File: config.mk
export PLATFORM = ihp-sg13g2
export DESIGN_NAME = res_packer
export DESIGN_NICKNAME = d
export VERILOG_FILES = /design/src/rtl/res_pkg.sv /design/src/rtl/res_fifo.sv /design/src/rtl/res_packer.sv
export SDC_FILE = /design/constraint.sdc
export NUM_CORES = 1
export LEC_CHECK = 0
export BUFFER_PORTS_ARGS = -buffer_cell sg13g2_buf_2
export CORE_MARGIN = 20
export CORE_UTILIZATION = 40
export CTS_BUF_LIST = sg13g2_buf_8
export CTS_CLUSTER_DIAMETER = 40
export CTS_CLUSTER_SIZE = 8
export DETAILED_ROUTE_END_ITERATION = 10
export SLEW_MARGIN = 5
export SYNTH_ARGS = -nofsm -noshare
export SYNTH_HDL_FRONTEND = slang
export SYNTH_SLANG_ARGS = --single-unit
File: constraint.sdc
create_clock -name clk_i -period 2.4 [get_ports clk_i]
set_input_delay 0.12 -clock clk_i [delete_from_list [all_inputs] [get_ports clk_i]]
set_output_delay 0.12 -clock clk_i [all_outputs]
set_load 0.03 [all_outputs]
File: src/rtl/res_pkg.sv
// Shared types, constants and the lane-count to byte-enable helper for the
// result packer.
package res_pkg;

  typedef logic [31:0] word_t;
  typedef logic [3:0]  be_t;

  typedef struct packed {
    be_t   be;
    word_t word;
  } entry_t;

  localparam int LANES = 4;

  // Byte enables for a word holding n bytes, filled from lane 0 upward.
  function automatic be_t lane_be(input logic [2:0] n);
    be_t be;
    case (n)
      3'd0:    be = 4'b0000;
      3'd1:    be = 4'b0001;
      3'd2:    be = 4'b0011;
      3'd3:    be = 4'b0111;
      default: be = 4'b1111;
    endcase
    return be;
  endfunction

endpackage

File: src/rtl/res_fifo.sv
// Show-ahead synchronous FIFO of {be, word} entries. The head is presented
// combinationally from storage and reads as zero while the FIFO is empty.
module res_fifo
  import res_pkg::*;
#(
  parameter int DEPTH = 8
) (
  input  logic                     clk_i,
  input  logic                     reset_i,
  input  logic                     push,
  input  entry_t                   din,
  input  logic                     pop,
  output entry_t                   dout,
  output logic                     full,
  output logic                     empty,
  output logic [$clog2(DEPTH):0]   count
);

  localparam int AW = $clog2(DEPTH);

  entry_t        mem [DEPTH];
  logic [AW-1:0] wr_ptr;
  logic [AW-1:0] rd_ptr;
  logic [AW:0]   cnt;
  logic          do_push;
  logic          do_pop;

  assign do_push = push && !full;
  assign do_pop  = pop && !empty;

  // Pointers and occupancy; DEPTH is a power of two so pointers wrap naturally.
  always_ff @(posedge clk_i or negedge reset_i) begin
    if (!reset_i) begin
      wr_ptr <= '0;
      rd_ptr <= '0;
      cnt    <= '0;
    end else begin
      if (do_push) begin
        wr_ptr <= wr_ptr + 1'b1;
      end
      if (do_pop) begin
        rd_ptr <= rd_ptr + 1'b1;
      end
      case ({do_push, do_pop})
        2'b10:   cnt <= cnt + 1'b1;
        2'b01:   cnt <= cnt - 1'b1;
        default: cnt <= cnt;
      endcase
    end
  end

  // Entry storage.
  always_ff @(posedge clk_i) begin
    if (do_push) begin
      mem[wr_ptr] <= din;
    end
  end

  assign full  = (cnt == (AW + 1)'(DEPTH));
  assign empty = (cnt == '0);
  assign count = cnt;
  assign dout  = empty ? '0 : mem[rd_ptr];

endmodule

File: src/rtl/res_packer.sv
// Packs accepted result bytes little-endian into 32-bit words, queues them in
// a small FIFO, and tracks byte count, checksum and end-of-run completion.
module res_packer
  import res_pkg::*;
#(
  parameter int LENGTH = 2000000,
  parameter int DEPTH  = 8
) (
  input  logic        clk_i,
  input  logic        reset_i,
  input  logic        res_valid_i,
  input  logic [7:0]  res_i,
  output logic        res_ready_o,
  input  logic        flush_i,
  output logic        word_valid_o,
  output logic [31:0] word_o,
  output logic [3:0]  be_o,
  input  logic        word_ready_i,
  output logic [31:0] byte_cnt_o,
  output logic [31:0] sum_o,
  output logic        done_o
);

  localparam int          AW    = $clog2(DEPTH);
  localparam logic [31:0] LEN32 = 32'(LENGTH);

  logic [1:0]  lane_cnt;
  word_t       asm_word;
  logic        pend_flush;
  logic        auto_flush;
  logic        done;
  logic [31:0] byte_cnt;
  logic [31:0] sum;

  logic        accept;
  logic        flush_req;
  logic        full_push;
  logic        flush_push;
  logic        push;
  logic        pop;
  logic [2:0]  lane_fill;
  word_t       word_fill;
  entry_t      push_entry;
  entry_t      head;
  logic        fifo_full;
  logic        fifo_empty;
  logic [AW:0] fifo_count;

  assign res_ready_o = !fifo_full && !done;
  assign accept      = res_valid_i && res_ready_o;
  assign pop         = !fifo_empty && word_ready_i;
  assign flush_req   = flush_i || auto_flush || pend_flush;

  // Merge the incoming byte first, then decide whether a full or flushed word leaves.
  always_comb begin
    lane_fill  = {1'b0, lane_cnt};
    word_fill  = asm_word;
    if (accept) begin
      word_fill[{lane_cnt, 3'b000} +: 8] = res_i;
      lane_fill                          = {1'b0, lane_cnt} + 3'd1;
    end else begin
      word_fill = asm_word;
    end
    full_push  = (lane_fill == 3'd4);
    flush_push = flush_req && !fifo_full && !full_push && (lane_fill != 3'd0);
    push       = full_push || flush_push;
    push_entry = '{be: lane_be(lane_fill), word: word_fill};
  end

  // Lane assembly, counters, pending flush and sticky completion.
  always_ff @(posedge clk_i or negedge reset_i) begin
    if (!reset_i) begin
      lane_cnt   <= 2'd0;
      asm_word   <= '0;
      pend_flush <= 1'b0;
      auto_flush <= 1'b0;
      done       <= 1'b0;
      byte_cnt   <= 32'd0;
      sum        <= 32'd0;
    end else begin
      if (push) begin
        lane_cnt <= 2'd0;
        asm_word <= '0;
      end else begin
        lane_cnt <= lane_fill[1:0];
        asm_word <= word_fill;
      end
      if (accept) begin
        byte_cnt <= byte_cnt + 32'd1;
        sum      <= sum + {24'd0, res_i};
      end
      auto_flush <= accept && (byte_cnt + 32'd1 == LEN32);
      // A flush seen while full waits for the first non-full cycle.
      if (flush_req && fifo_full) begin
        pend_flush <= 1'b1;
      end else if (flush_req) begin
        pend_flush <= 1'b0;
      end
      if ((byte_cnt == LEN32) && (lane_cnt == 2'd0) && !pend_flush && (fifo_count == '0)) begin
        done <= 1'b1;
      end
    end
  end

  res_fifo #(.DEPTH(DEPTH)) u_fifo (
    .clk_i   (clk_i),
    .reset_i (reset_i),
    .push    (push),
    .din     (push_entry),
    .pop     (pop),
    .dout    (head),
    .full    (fifo_full),
    .empty   (fifo_empty),
    .count   (fifo_count)
  );

  assign word_valid_o = !fifo_empty;
  assign word_o       = head.word;
  assign be_o         = head.be;
  assign byte_cnt_o   = byte_cnt;
  assign sum_o        = sum;
  assign done_o       = done;

endmodule

==> results of run 1 <==
critical path: cells and delay by family, from the launching register on:
kind                   cells  cell delay [ns]
flip-flops                 1             0.26
AND/OR/NAND/NOR            3             0.40
AO/OA/AOI/OAI              4             0.72
buffers and inverters      4             0.54
flip-flops by register name, indices dropped and copies added (netlist names):
| register | cells |
|---|---|
| sum_o | 32 |
| asm_word | 32 |
| lane_cnt | 2 |
| auto_flush | 1 |
| u_fifo.wr_ptr | 3 |
| pend_flush | 1 |
| u_fifo.rd_ptr | 3 |
| done_o | 1 |
| u_fifo.count | 4 |
| u_fifo.mem | 288 |
| byte_cnt_o | 32 |
worst max-delay path by stage:
stage	start	endpoint	slack, ns	cells after the start
after global routing	u_fifo.count[0]	u_fifo.mem[1][1]	0.16	11
after CTS	u_fifo.rd_ptr[0]	be_o[3]	0.32	6
after floorplan	byte_cnt_o[9]	byte_cnt_o[31]	0.72	9
final	u_fifo.count[0]	u_fifo.mem[1][1]	0.34	11
after global placement	u_fifo.count[0]	u_fifo.mem[0][23]	0.44	11
after detailed placement	u_fifo.count[0]	u_fifo.mem[1][21]	0.37	10
layout by cell type (no fill, tap or decap), types with 2 or more instances in the layout:
cell	instances
nand4_1	19
buf_4	6
inv_2	19
inv_8	2
nor4_1	8
tiehi	288
inv_1	40
and3_1	5
xor2_1	17
o21ai_1	288
mux4_1	72
dlygate4sd3_1	3
inv_4	15
or4_1	2
a21o_1	4
dfrbpq_1	399
nor3_1	11
nor2_1	72
buf_2	128
nand2_1	355
nor3_2	5
nand3_1	30
or3_1	2
and2_1	31
a221oi_1	5
and4_1	2
buf_8	125
nand2b_1	46
a21oi_1	78
xnor2_1	63
nor2b_1	4
a22oi_1	2
mux2_1	3
buf_1	188
Yosys cell counts:
| master | number |
|---|---|
| dfrbpq_1 | 399 |
| nand2_1 | 355 |
| o21ai_1 | 288 |
| buf_1 | 80 |
| a21oi_1 | 78 |
| mux4_1 | 72 |
| nor2_1 | 72 |
| xnor2_1 | 63 |
| buf_2 | 47 |
| nand2b_1 | 46 |
| and2_1 | 31 |
| buf_4 | 31 |
| nand3_1 | 30 |
| inv_1 | 24 |
| nand4_1 | 19 |
| xor2_1 | 17 |
| nor3_1 | 11 |
| nor4_1 | 8 |
| a221oi_1 | 5 |
| and3_1 | 5 |
| buf_8 | 5 |
| nor3_2 | 5 |
| a21o_1 | 4 |
| nor2b_1 | 4 |
| mux2_1 | 3 |
| a22oi_1 | 2 |
| and4_1 | 2 |
| or3_1 | 2 |
| or4_1 | 2 |
| a21o_2 | 1 |
| a21oi_2 | 1 |
| and4_2 | 1 |
| inv_2 | 1 |
| nand3b_1 | 1 |
| or2_1 | 1 |
| tiehi | 1 |
logic make-up (layout without fill, tap and decap cells):
| logic type | after synthesis | count (layout) |
|---|---|---|
| AND/OR/NAND/NOR | 595 | 595 |
| flip-flops | 399 | 399 |
| other | 1 | 288 |
| multiplexers | 75 | 75 |
| buffers and inverters | 188 | 526 |
| AO/OA/AOI/OAI | 379 | 379 |
| XOR/XNOR | 80 | 80 |
what timing repair did:
| action | in CTS | in global routing |
|---|---|---|
| setup buffers | 0 | 0 |
| endpoints found under the setup margin | 0 | 0 |
| hold endpoints to repair | 6 | 0 |
| hold buffers | 3 | 0 |
report_power, final:
part	internal, W	switching (W)
Sequential	0.0115	0.000766
Combinational	0.00259	0.00270
Clock	0.00391	0.00225
layout make-up:
class	instances	area, um2
inverters	25	138
multi-input cells	1129	12200
fillers	4625	41900
clock buffers	124	2920
clock inverters	51	417
tie cells	288	2090
flip-flops and latches	399	19500
repair buffers	326	2690
through the flow:
step / cells / setup slack [ns]
finish: 2342 / 0.339
global route: 2342 / 0.156
CTS: 2342 / 0.317
detailed placement: 2164 / 0.371
global placement: 2164 / 0.442
floorplan: 2004 / 0.725
routing by layer:
metal	part of all wire	GRT usage
Metal2	0.53	0.182
Metal3	0.45	0.127
Metal4	0.014	0.000590
Metal5	0.00058	0
==> flow_summary.json, run 1 <==
{
  "status": "finished, violations left",
  "failed_checks": "fanout limit",
  "first_global_vias": 13911,
  "metal3WireLength_um": 28900,
  "reg2reg_slack_ns": 0.34,
  "cts_made_buffers": 103,
  "core-area_mm2": 0.0819,
  "reg2reg_to": "u_fifo.mem[1][1]",
  "drtIter0Drc": 518,
  "worstRegToRegCells": 11,
  "setup_viol": 0,
  "tightest_slew_ns": 0.508,
  "required_ns": 2.61,
  "ant_nets": 0,
  "max_cap_violations": 0,
  "fin_setup_tns_ns": 0,
  "path_cells": "nor3_2 > a21o_2 > inv_2 > nand2_1 > a221oi_1 > a21o_1 > nand4_1 > buf_2 > buf_1 > buf_1 > o21ai_1",
  "period_share": 0.859,
  "routed_wl_um": 63500,
  "synth.area.top_cells": "dfrbpq_1 (58%), mux4_1 (8.2%), o21ai_1 (7.8%)",
  "grt_max_degree": 17,
  "nWellTaps": 0,
  "h-tree-depth": 4,
  "synth_top_area_share": 0.584,
  "overflow": 0,
  "grt_pass1_wl_um": 97600,
  "whs_endpoint": "asm_word[22]",
  "num_vias": 13475,
  "fp.dieW_um": 329,
  "drive_above_1_share": 0.129,
  "clk_latency_ns": 0.35,
  "start_util": 0.409,
  "route.detailed.drc": 0,
  "grt_antenna_before_repair": 0,
  "synth_xor_xnor_area_share": 0.0347,
  "via_per_inst": 5.75,
  "rows": 75,
  "cts_root_buf": "buf_8",
  "post-route-min-period_ns": 2.06,
  "yosysSeqAreaShare": 0.584,
  "p_leak_nw": 2850,
  "synthCells": 1717,
  "finClkSkew_ns": 0.0137,
  "drv_slew": 0,
  "fin_util": 0.489,
  "grt_use_total": 0.0762,
  "timing.fmax_ghz": 0.485,
  "routed-wl-metal4_um": 905,
  "powerDensity_mw_per_mm2": 592,
  "die_h_um": 329,
  "cts_buffer_depth": 3,
  "finalInstanceArea_mm2": 0.0400,
  "place_congestion": 0.523,
  "whs_ns": 0.0593,
  "rsz0062_at_grt": "no",
  "synthMuxAreaShare": 0.0836,
  "syn_to_final_growth_pct": 19.5,
  "antennaDiodeCount": 0,
  "r2r_start": "u_fifo.count[0]",
  "io_buffers": 115,
  "ir_drop_mv": 9.90,
  "nets": 2285,
  "ys_seq_elements": 399,
  "drt-metal2-wl_um": 33700,
  "synthSimpleGateAreaFrac": 0.142,
  "crit_type": "flip-flop to flip-flop",
  "finalHoldViolations": 0,
  "synth.distinct_cells": 36,
  "cts.repair.resized": 0,
  "boundaryPins": 116,
  "finalPower_w": 0.0237,
  "min_from": "res_i[6]",
  "clock-sinks": 399,
  "fanout_violations": 1,
  "dp_hpwl_um": 47800,
  "synth_area_per_cell_um2": 19.5,
  "worstPathMaxFanout": 8,
  "min_delay_path_depth": 3,
  "yosysTopAreaCell": "dfrbpq_1",
  "crit_top_cell": "buf_1",
  "syn_area_mm2": 0.0335,
  "synth_comb_area_leader": "simple AND/OR/NAND/NOR gates",
  "cp-start-kind": "flip-flop",
  "synth_compound_area_frac": 0.104,
  "hold_class": "input pin to flip-flop",
  "cpPeakStageDelay_ns": 0.26,
  "wl_per_cell_um": 27.1,
  "worstSetupEndpointType": "flip-flop",
  "firstDrtPassIters": 4,
  "clkTransAtPathRegs_ns": 0.03,
  "dieArea_mm2": 0.108,
  "slew_headroom": 0.797,
  "yosysWarnings": 1,
  "cts_tree": "built",
  "slowest_stage": "dfrbpq_1",
  "arrival_ns": 2.27,
  "placed_cell_area_mm2": 0.0366
}
Note: power is estimated with default switching activity, not from simulation.
==> run 2, diff against run 1 <==
Settings changed: PLACE_DENSITY from default to 0.59.
==> run 2 against run 1 <==
The flow still finishes with violations (fanout limit). Non-clock buffer count is 15 higher. Die area stayed put. Critical path type unchanged. Highest routed layer is now Metal4. Core utilization is 0.15 points higher. Via count is 0.55% lower.
==> flow_summary.json, run 2 (same netlist as run 1, synthesis figures left out) <==
{
  "h-tree-depth": 4,
  "reg2reg_to": "u_fifo.mem[1][22]",
  "syn_to_final_growth_pct": 19.9,
  "start_util": 0.409,
  "max_cap_violations": 0,
  "cpPeakStageDelay_ns": 0.37,
  "fin_setup_tns_ns": 0,
  "finalHoldViolations": 0,
  "slew_headroom": 0.792,
  "nets": 2302,
  "powerDensity_mw_per_mm2": 592,
  "fill_cells": 4627,
  "crit_top_cell": "a21o_1",
  "overflow": 0,
  "setup_viol": 0,
  "worstSetupEndpointType": "flip-flop",
  "min_delay_path_depth": 3,
  "min_from": "res_i[5]",
  "rows": 75,
  "whs_ns": 0.0371,
  "tightest_slew_ns": 0.522,
  "fp.dieW_um": 329,
  "num_vias": 13401,
  "grt_antenna_before_repair": 0,
  "r2r_start": "u_fifo.count[0]",
  "rsz0062_at_grt": "no",
  "switching_share": 0.240,
  "dp_hpwl_um": 48400,
  "cts_made_buffers": 105,
  "fanout_violations": 1,
  "cts_buffer_depth": 3,
  "dieArea_mm2": 0.108,
  "core-area_mm2": 0.0819,
  "slowest_stage": "nand4_1",
  "p_int_w": 0.0181,
  "die_h_um": 329,
  "power.switching_w": 0.00569,
  "antennaDiodeCount": 0,
  "ir_drop_mv": 10.4,
  "grt_pass1_wl_um": 98500,
  "drive_above_1_share": 0.128,
  "fin_util": 0.490,
  "finClkSkew_ns": 0.0115,
  "grt_use_total": 0.0773,
  "grt_max_degree": 17,
  "finalPower_w": 0.0238,
  "timing.fmax_ghz": 0.472,
  "clock-sinks": 399,
  "clkTransAtPathRegs_ns": 0.03,
  "drv_slew": 0,
  "worstPathMaxFanout": 8,
  "cts_tree": "built",
  "cp-start-kind": "flip-flop",
  "arrival_ns": 2.34,
  "largest_reg_flops": 288,
  "layout_common_cells": "dfrbpq_1 (399), nand2_1 (355), o21ai_1 (288), tiehi (288), buf_1 (199)",
  "cts_root_buf": "buf_8",
  "clk_latency_ns": 0.36,
  "crit_type": "flip-flop to flip-flop",
  "p_clk_frac": 0.261,
  "ant_nets": 0,
  "drtIter0Drc": 508,
  "period_share": 0.882,
  "worstRegToRegCells": 11,
  "via_per_inst": 5.69,
  "combinationalPowerShare": 0.224,
  "boundaryPins": 116,
  "route.detailed.drc": 0,
  "nWellTaps": 0,
  "hold_class": "input pin to flip-flop",
  "required_ns": 2.63,
  "reg2reg_slack_ns": 0.28,
  "path_cells": "nor3_2 > a21o_2 > nor2_1 > a21o_1 > a21o_1 > nand4_1 > buf_4 > buf_8 > buf_2 > nand2_1 > o21ai_1",
  "failed_checks": "fanout limit",
  "pwr-share-seq": 0.515,
  "routed_wl_um": 64200,
  "status": "finished, violations left",
  "p_leak_nw": 2840,
  "wl_per_cell_um": 27.3,
  "cts.repair.resized": 0,
  "post-route-min-period_ns": 2.12,
  "first_global_vias": 14011,
  "regMostFlops": "u_fifo.mem",
  "io_buffers": 115,
  "firstDrtPassIters": 4,
  "final_common_cell": "dfrbpq_1",
  "place_congestion": 0.524,
  "whs_endpoint": "asm_word[21]"
}
[run 2: changes by cell type in the layout (fill, tap and decap cells not counted), sizes merged]
cell         delta
inv             -5
buf            +17
dlygate4sd3     +1
[run 2: what timing repair did]
item                      in CTS  in global routing
hold endpoints to repair       8                  0
setup buffers                  0                  0
hold buffers                   4                  0
[run 2: stage by stage]
stage	setup slack, ns	instance area (um2)	instances
2_1_floorplan	0.725	35600	2004
3_3_place_gp	0.366	36700	2178
3_5_place_dp	0.284	36700	2178
4_1_cts	0.250	40100	2355
5_1_grt	0.101	40100	2355
6_report	0.283	40100	2355
[run 2: how the worst max path moves through the flow]
stage	slack, ns	endpoint	start
final	0.28	u_fifo.mem[1][22]	u_fifo.count[0]
after global routing	0.10	u_fifo.mem[1][22]	u_fifo.count[0]
after CTS	0.25	u_fifo.mem[1][22]	u_fifo.count[0]
after detailed placement	0.28	u_fifo.mem[1][22]	u_fifo.count[0]
after global placement	0.37	u_fifo.mem[1][16]	u_fifo.count[0]
after floorplan	0.72	byte_cnt_o[31]	byte_cnt_o[9]
[run 2: routing by layer]
layer,GRT usage,up-vias,share of wire,wire (um)
Metal1,-,7165,-,-
Metal2,0.183,6109,0.53,34000
Metal3,0.131,127,0.46,29500
Metal4,0.000393,0,0.011,676
Metal5,0,-,0,0
[run 2: worst max-delay path: cells and delay by family, from the launching register on]
family,cells,cell delay [ns]
and+or+nand+nor,4,0.71
AOI/OAI and AO/OA,4,0.63
buffers and inverters,3,0.40
DFF,1,0.25
[run 2: power by group through the flow]
stage / Combinational (W) / Sequential [W] / Clock, W
global route: 0.00582 / 0.0124 / 0.00653
CTS: 0.00540 / 0.0123 / 0.00623
global placement: 0.00529 / 0.0123 / 0
floorplan: 0.00404 / 0.0121 / 0
detailed placement: 0.00537 / 0.0123 / 0
finish: 0.00532 / 0.0122 / 0.00620
[run 2: cell type report]
cell class / count / area, um2 / area share
multi-input cells: 1129 / 12200 / 0.304
tie cells: 288 / 2090 / 0.0521
flip-flops and latches: 399 / 19500 / 0.487
inverters: 25 / 138 / 0.00344
repair buffers: 341 / 2800 / 0.0697
clock inverters: 46 / 356 / 0.00886
clock buffers: 127 / 3000 / 0.0746
==> run 3, diff against run 2 <==
Settings changed: MAX_ROUTING_LAYER from default to Metal4, SYNTH_HIERARCHICAL from default to 1.
==> run 3 against run 2 <==
The run still ends with fanout limit unresolved. Die area increased by 3.4%. Register-to-register slack worse by 0.09 ns. Clock-buffer cell count shrank 2. Clock power shrank 2%. Combinational power grew 13%. Total power grew 3.1%. Non-clock buffer count down 55. Synthesized cell count shrank 19%. Critical path type unchanged. Largest power group unchanged.
==> flow_summary.json, run 3 <==
{
  "multi_input_area_mm2": 0.0129,
  "yosysTopAreaCell": "dfrbpq_1",
  "dieArea_mm2": 0.112,
  "timing.fmax_ghz": 0.452,
  "boundaryPins": 116,
  "failed_checks": "fanout limit",
  "dp_hpwl_um": 45400,
  "drv_slew": 0,
  "nets": 1953,
  "ant_nets": 0,
  "die_h_um": 335,
  "rows": 77,
  "cpPeakStageDelay_ns": 0.25,
  "layout_common_cells": "dfrbpq_1 (399), tiehi (288), mux2_1 (272)",
  "finalHoldViolations": 0,
  "clk_latency_ns": 0.35,
  "crit_top_cell": "buf_1",
  "syn_to_final_growth_pct": 17.0,
  "antennaDiodeCount": 0,
  "nWellTaps": 0,
  "yosysSeqAreaShare": 0.562,
  "yosysWarnings": 4,
  "final.setup.worst_slack_ns": 0.188,
  "hold_class": "input pin to flip-flop",
  "overflow": 0,
  "synth.distinct_cells": 38,
  "synthTopCellsByCount": "dfrbpq_1 (399), mux2_1 (272), inv_1 (72), mux4_1 (72), buf_1 (64)",
  "crit_type": "flip-flop to flip-flop",
  "wl_per_cell_um": 31.1,
  "setup_viol": 0,
  "slowest_stage": "buf_1",
  "ys_seq_elements": 399,
  "clock-sinks": 399,
  "firstDrtPassIters": 4,
  "worstPathMaxFanout": 8,
  "cp-start-kind": "flip-flop",
  "synthCells": 1394,
  "p_clk_frac": 0.249,
  "cts_root_buf": "buf_8",
  "synth_area_per_cell_um2": 25.0,
  "place_congestion": 0.637,
  "finalInstanceArea_mm2": 0.0407,
  "preCtsSetupSlack_ns": 0.213,
  "max_cap_violations": 0,
  "grt_max_degree": 17,
  "fp.dieW_um": 335,
  "tightest_slew_ns": 0.762,
  "syn_area_mm2": 0.0348,
  "first_global_vias": 13128,
  "cts_made_buffers": 104,
  "finClkSkew_ns": 0.0123,
  "metal3WireLength_um": 29300,
  "num_vias": 11596,
  "worstSetupEndpointType": "flip-flop",
  "power.switching_w": 0.00570,
  "path_buf_inv": 4,
  "start_util": 0.405,
  "drtIter0Drc": 412,
  "synth_top_area_share": 0.562,
  "p_int_w": 0.0188,
  "routed-wl-metal4_um": 366,
  "grt_use_total": 0.101,
  "arrival_ns": 2.44,
  "cts_buffer_depth": 3,
  "pwr-share-seq": 0.505,
  "io_buffers": 115,
  "synth.area.top_cells": "dfrbpq_1 (56%), mux2_1 (14%), mux4_1 (7.9%)",
  "fill_cells": 4791,
  "status": "finished, violations left",
  "p_leak_nw": 3080,
  "post-route-min-period_ns": 2.21,
  "combinationalPowerShare": 0.246,
  "path_cells": "nor3_2 > and2_1 > or2_1 > nor2_1 > buf_1 > buf_1 > nand3b_1 > buf_1 > o21ai_1 > buf_1 > mux2_1",
  "period_share": 0.921,
  "required_ns": 2.63,
  "slew_headroom": 0.696,
  "placed_cell_area_mm2": 0.0373,
  "cts_tree": "built",
  "via_per_inst": 5.76,
  "clkTransAtPathRegs_ns": 0.03,
  "grt_antenna_before_repair": 0,
  "synth_most_common_cell": "dfrbpq_1",
  "drt-metal2-wl_um": 32900,
  "regArea_mm2": 0.0195,
  "routed_wl_um": 62500,
  "powerDensity_mw_per_mm2": 602,
  "route.detailed.drc": 0,
  "drive_above_1_share": 0.183,
  "cts_setup_buffers": 0,
  "grt_pass1_wl_um": 95800,
  "final_common_cell": "dfrbpq_1",
  "largest_reg_flops": 288,
  "ir_drop_mv": 9.02,
  "switching_share": 0.233,
  "synth_ff_type": "dfrbpq_1",
  "h-tree-depth": 4,
  "core-area_mm2": 0.0858,
  "fanout_violations": 1,
  "path_delay_family": "buffers and inverters",
  "regMostFlops": "u_fifo/mem"
}
## run 3: cell types whose count changed after synthesis, moves of 39 or more
cell,before,now
inv_1,24,72
nor2_1,72,24
mux2_2,0,40
nand2b_1,46,7
o21ai_1,288,23
mux2_1,3,272
a21oi_1,78,9
nand2_1,355,44
## run 3: layer usage
layer | GRT usage | share of wire
Metal2 | 0.171 | 0.53
Metal3 | 0.126 | 0.47
Metal4 | 0 | 0.0059
Metal5 | - | 0
## run 3: per-stage QoR
stage / hold slack, ns / TNS (ns) / util / cells / power (W)
floorplan: 0.217 / 0 / - / 1681 / 0.0171
global placement: 0.264 / 0 / 0.435 / 1832 / 0.0185
detailed placement: 0.265 / 0 / 0.435 / 1832 / 0.0185
CTS: 0.0123 / 0 / 0.474 / 2012 / 0.0246
global route: 0.0112 / -0.0284 / 0.474 / 2012 / 0.0255
finish: 0.0501 / 0 / 0.474 / 2012 / 0.0245
## run 3: timing repair
action,CTS,global route
hold buffers,2,0
resized for setup,0,4
endpoints found under the setup margin,0,19
hold endpoints to repair,3,0
## run 3: kinds of logic after synthesis
| logic type | Yosys count | synth area share |
|---|---|---|
| buffers and inverters | 206 | 0.0680 |
| muxes | 384 | 0.244 |
| and+or+nand+nor | 247 | 0.0697 |
| other | 1 | 0.000209 |
| DFF | 399 | 0.562 |
| xor gates and xnor gates | 74 | 0.0309 |
| AOI/OAI and AO/OA | 83 | 0.0255 |
## run 3: worst paths after layout
| path | end | cells after the start | slack, ns | from |
|---|---|---|---|---|
| setup / recovery | u_fifo/mem[0][20] | 11 | 0.19 | u_fifo/count[0] |
| hold / removal | byte_cnt_o[0] | 3 | 0.05 | res_valid_i |
| setup reg to reg | u_fifo/mem[0][20] | 11 | 0.19 | u_fifo/count[0] |
| hold reg to reg | asm_word[26] | 1 | 0.27 | asm_word[26] |
| max in group asynchronous | asm_word[23] | 5 | 1.23 | reset_i |
| min in group asynchronous | sum_o[14] | 2 | 0.39 | reset_i |
## run 3: final cells by class
type	count	share of cell area
Clock inverter	53	0.00905
Multi-Input combinational cell	788	0.316
Sequential cell	399	0.480
Clock buffer	125	0.0725
Tie cell	288	0.0514
Inverter	73	0.00981
Timing Repair Buffer	286	0.0607
## run 3: power by group through the flow
stage	logic, W	clock network (W)	registers (W)
global placement	0.00605	0	0.0124
CTS	0.00611	0.00615	0.0124
detailed placement	0.00608	0	0.0125
floorplan	0.00485	0	0.0123
global route	0.00651	0.00644	0.0125
finish	0.00603	0.00609	0.0124
## run 3: worst min-delay path, stage by stage
cell	delay, ns
buf_2	0.07
nand2_1	0.09
xnor2_1	0.08
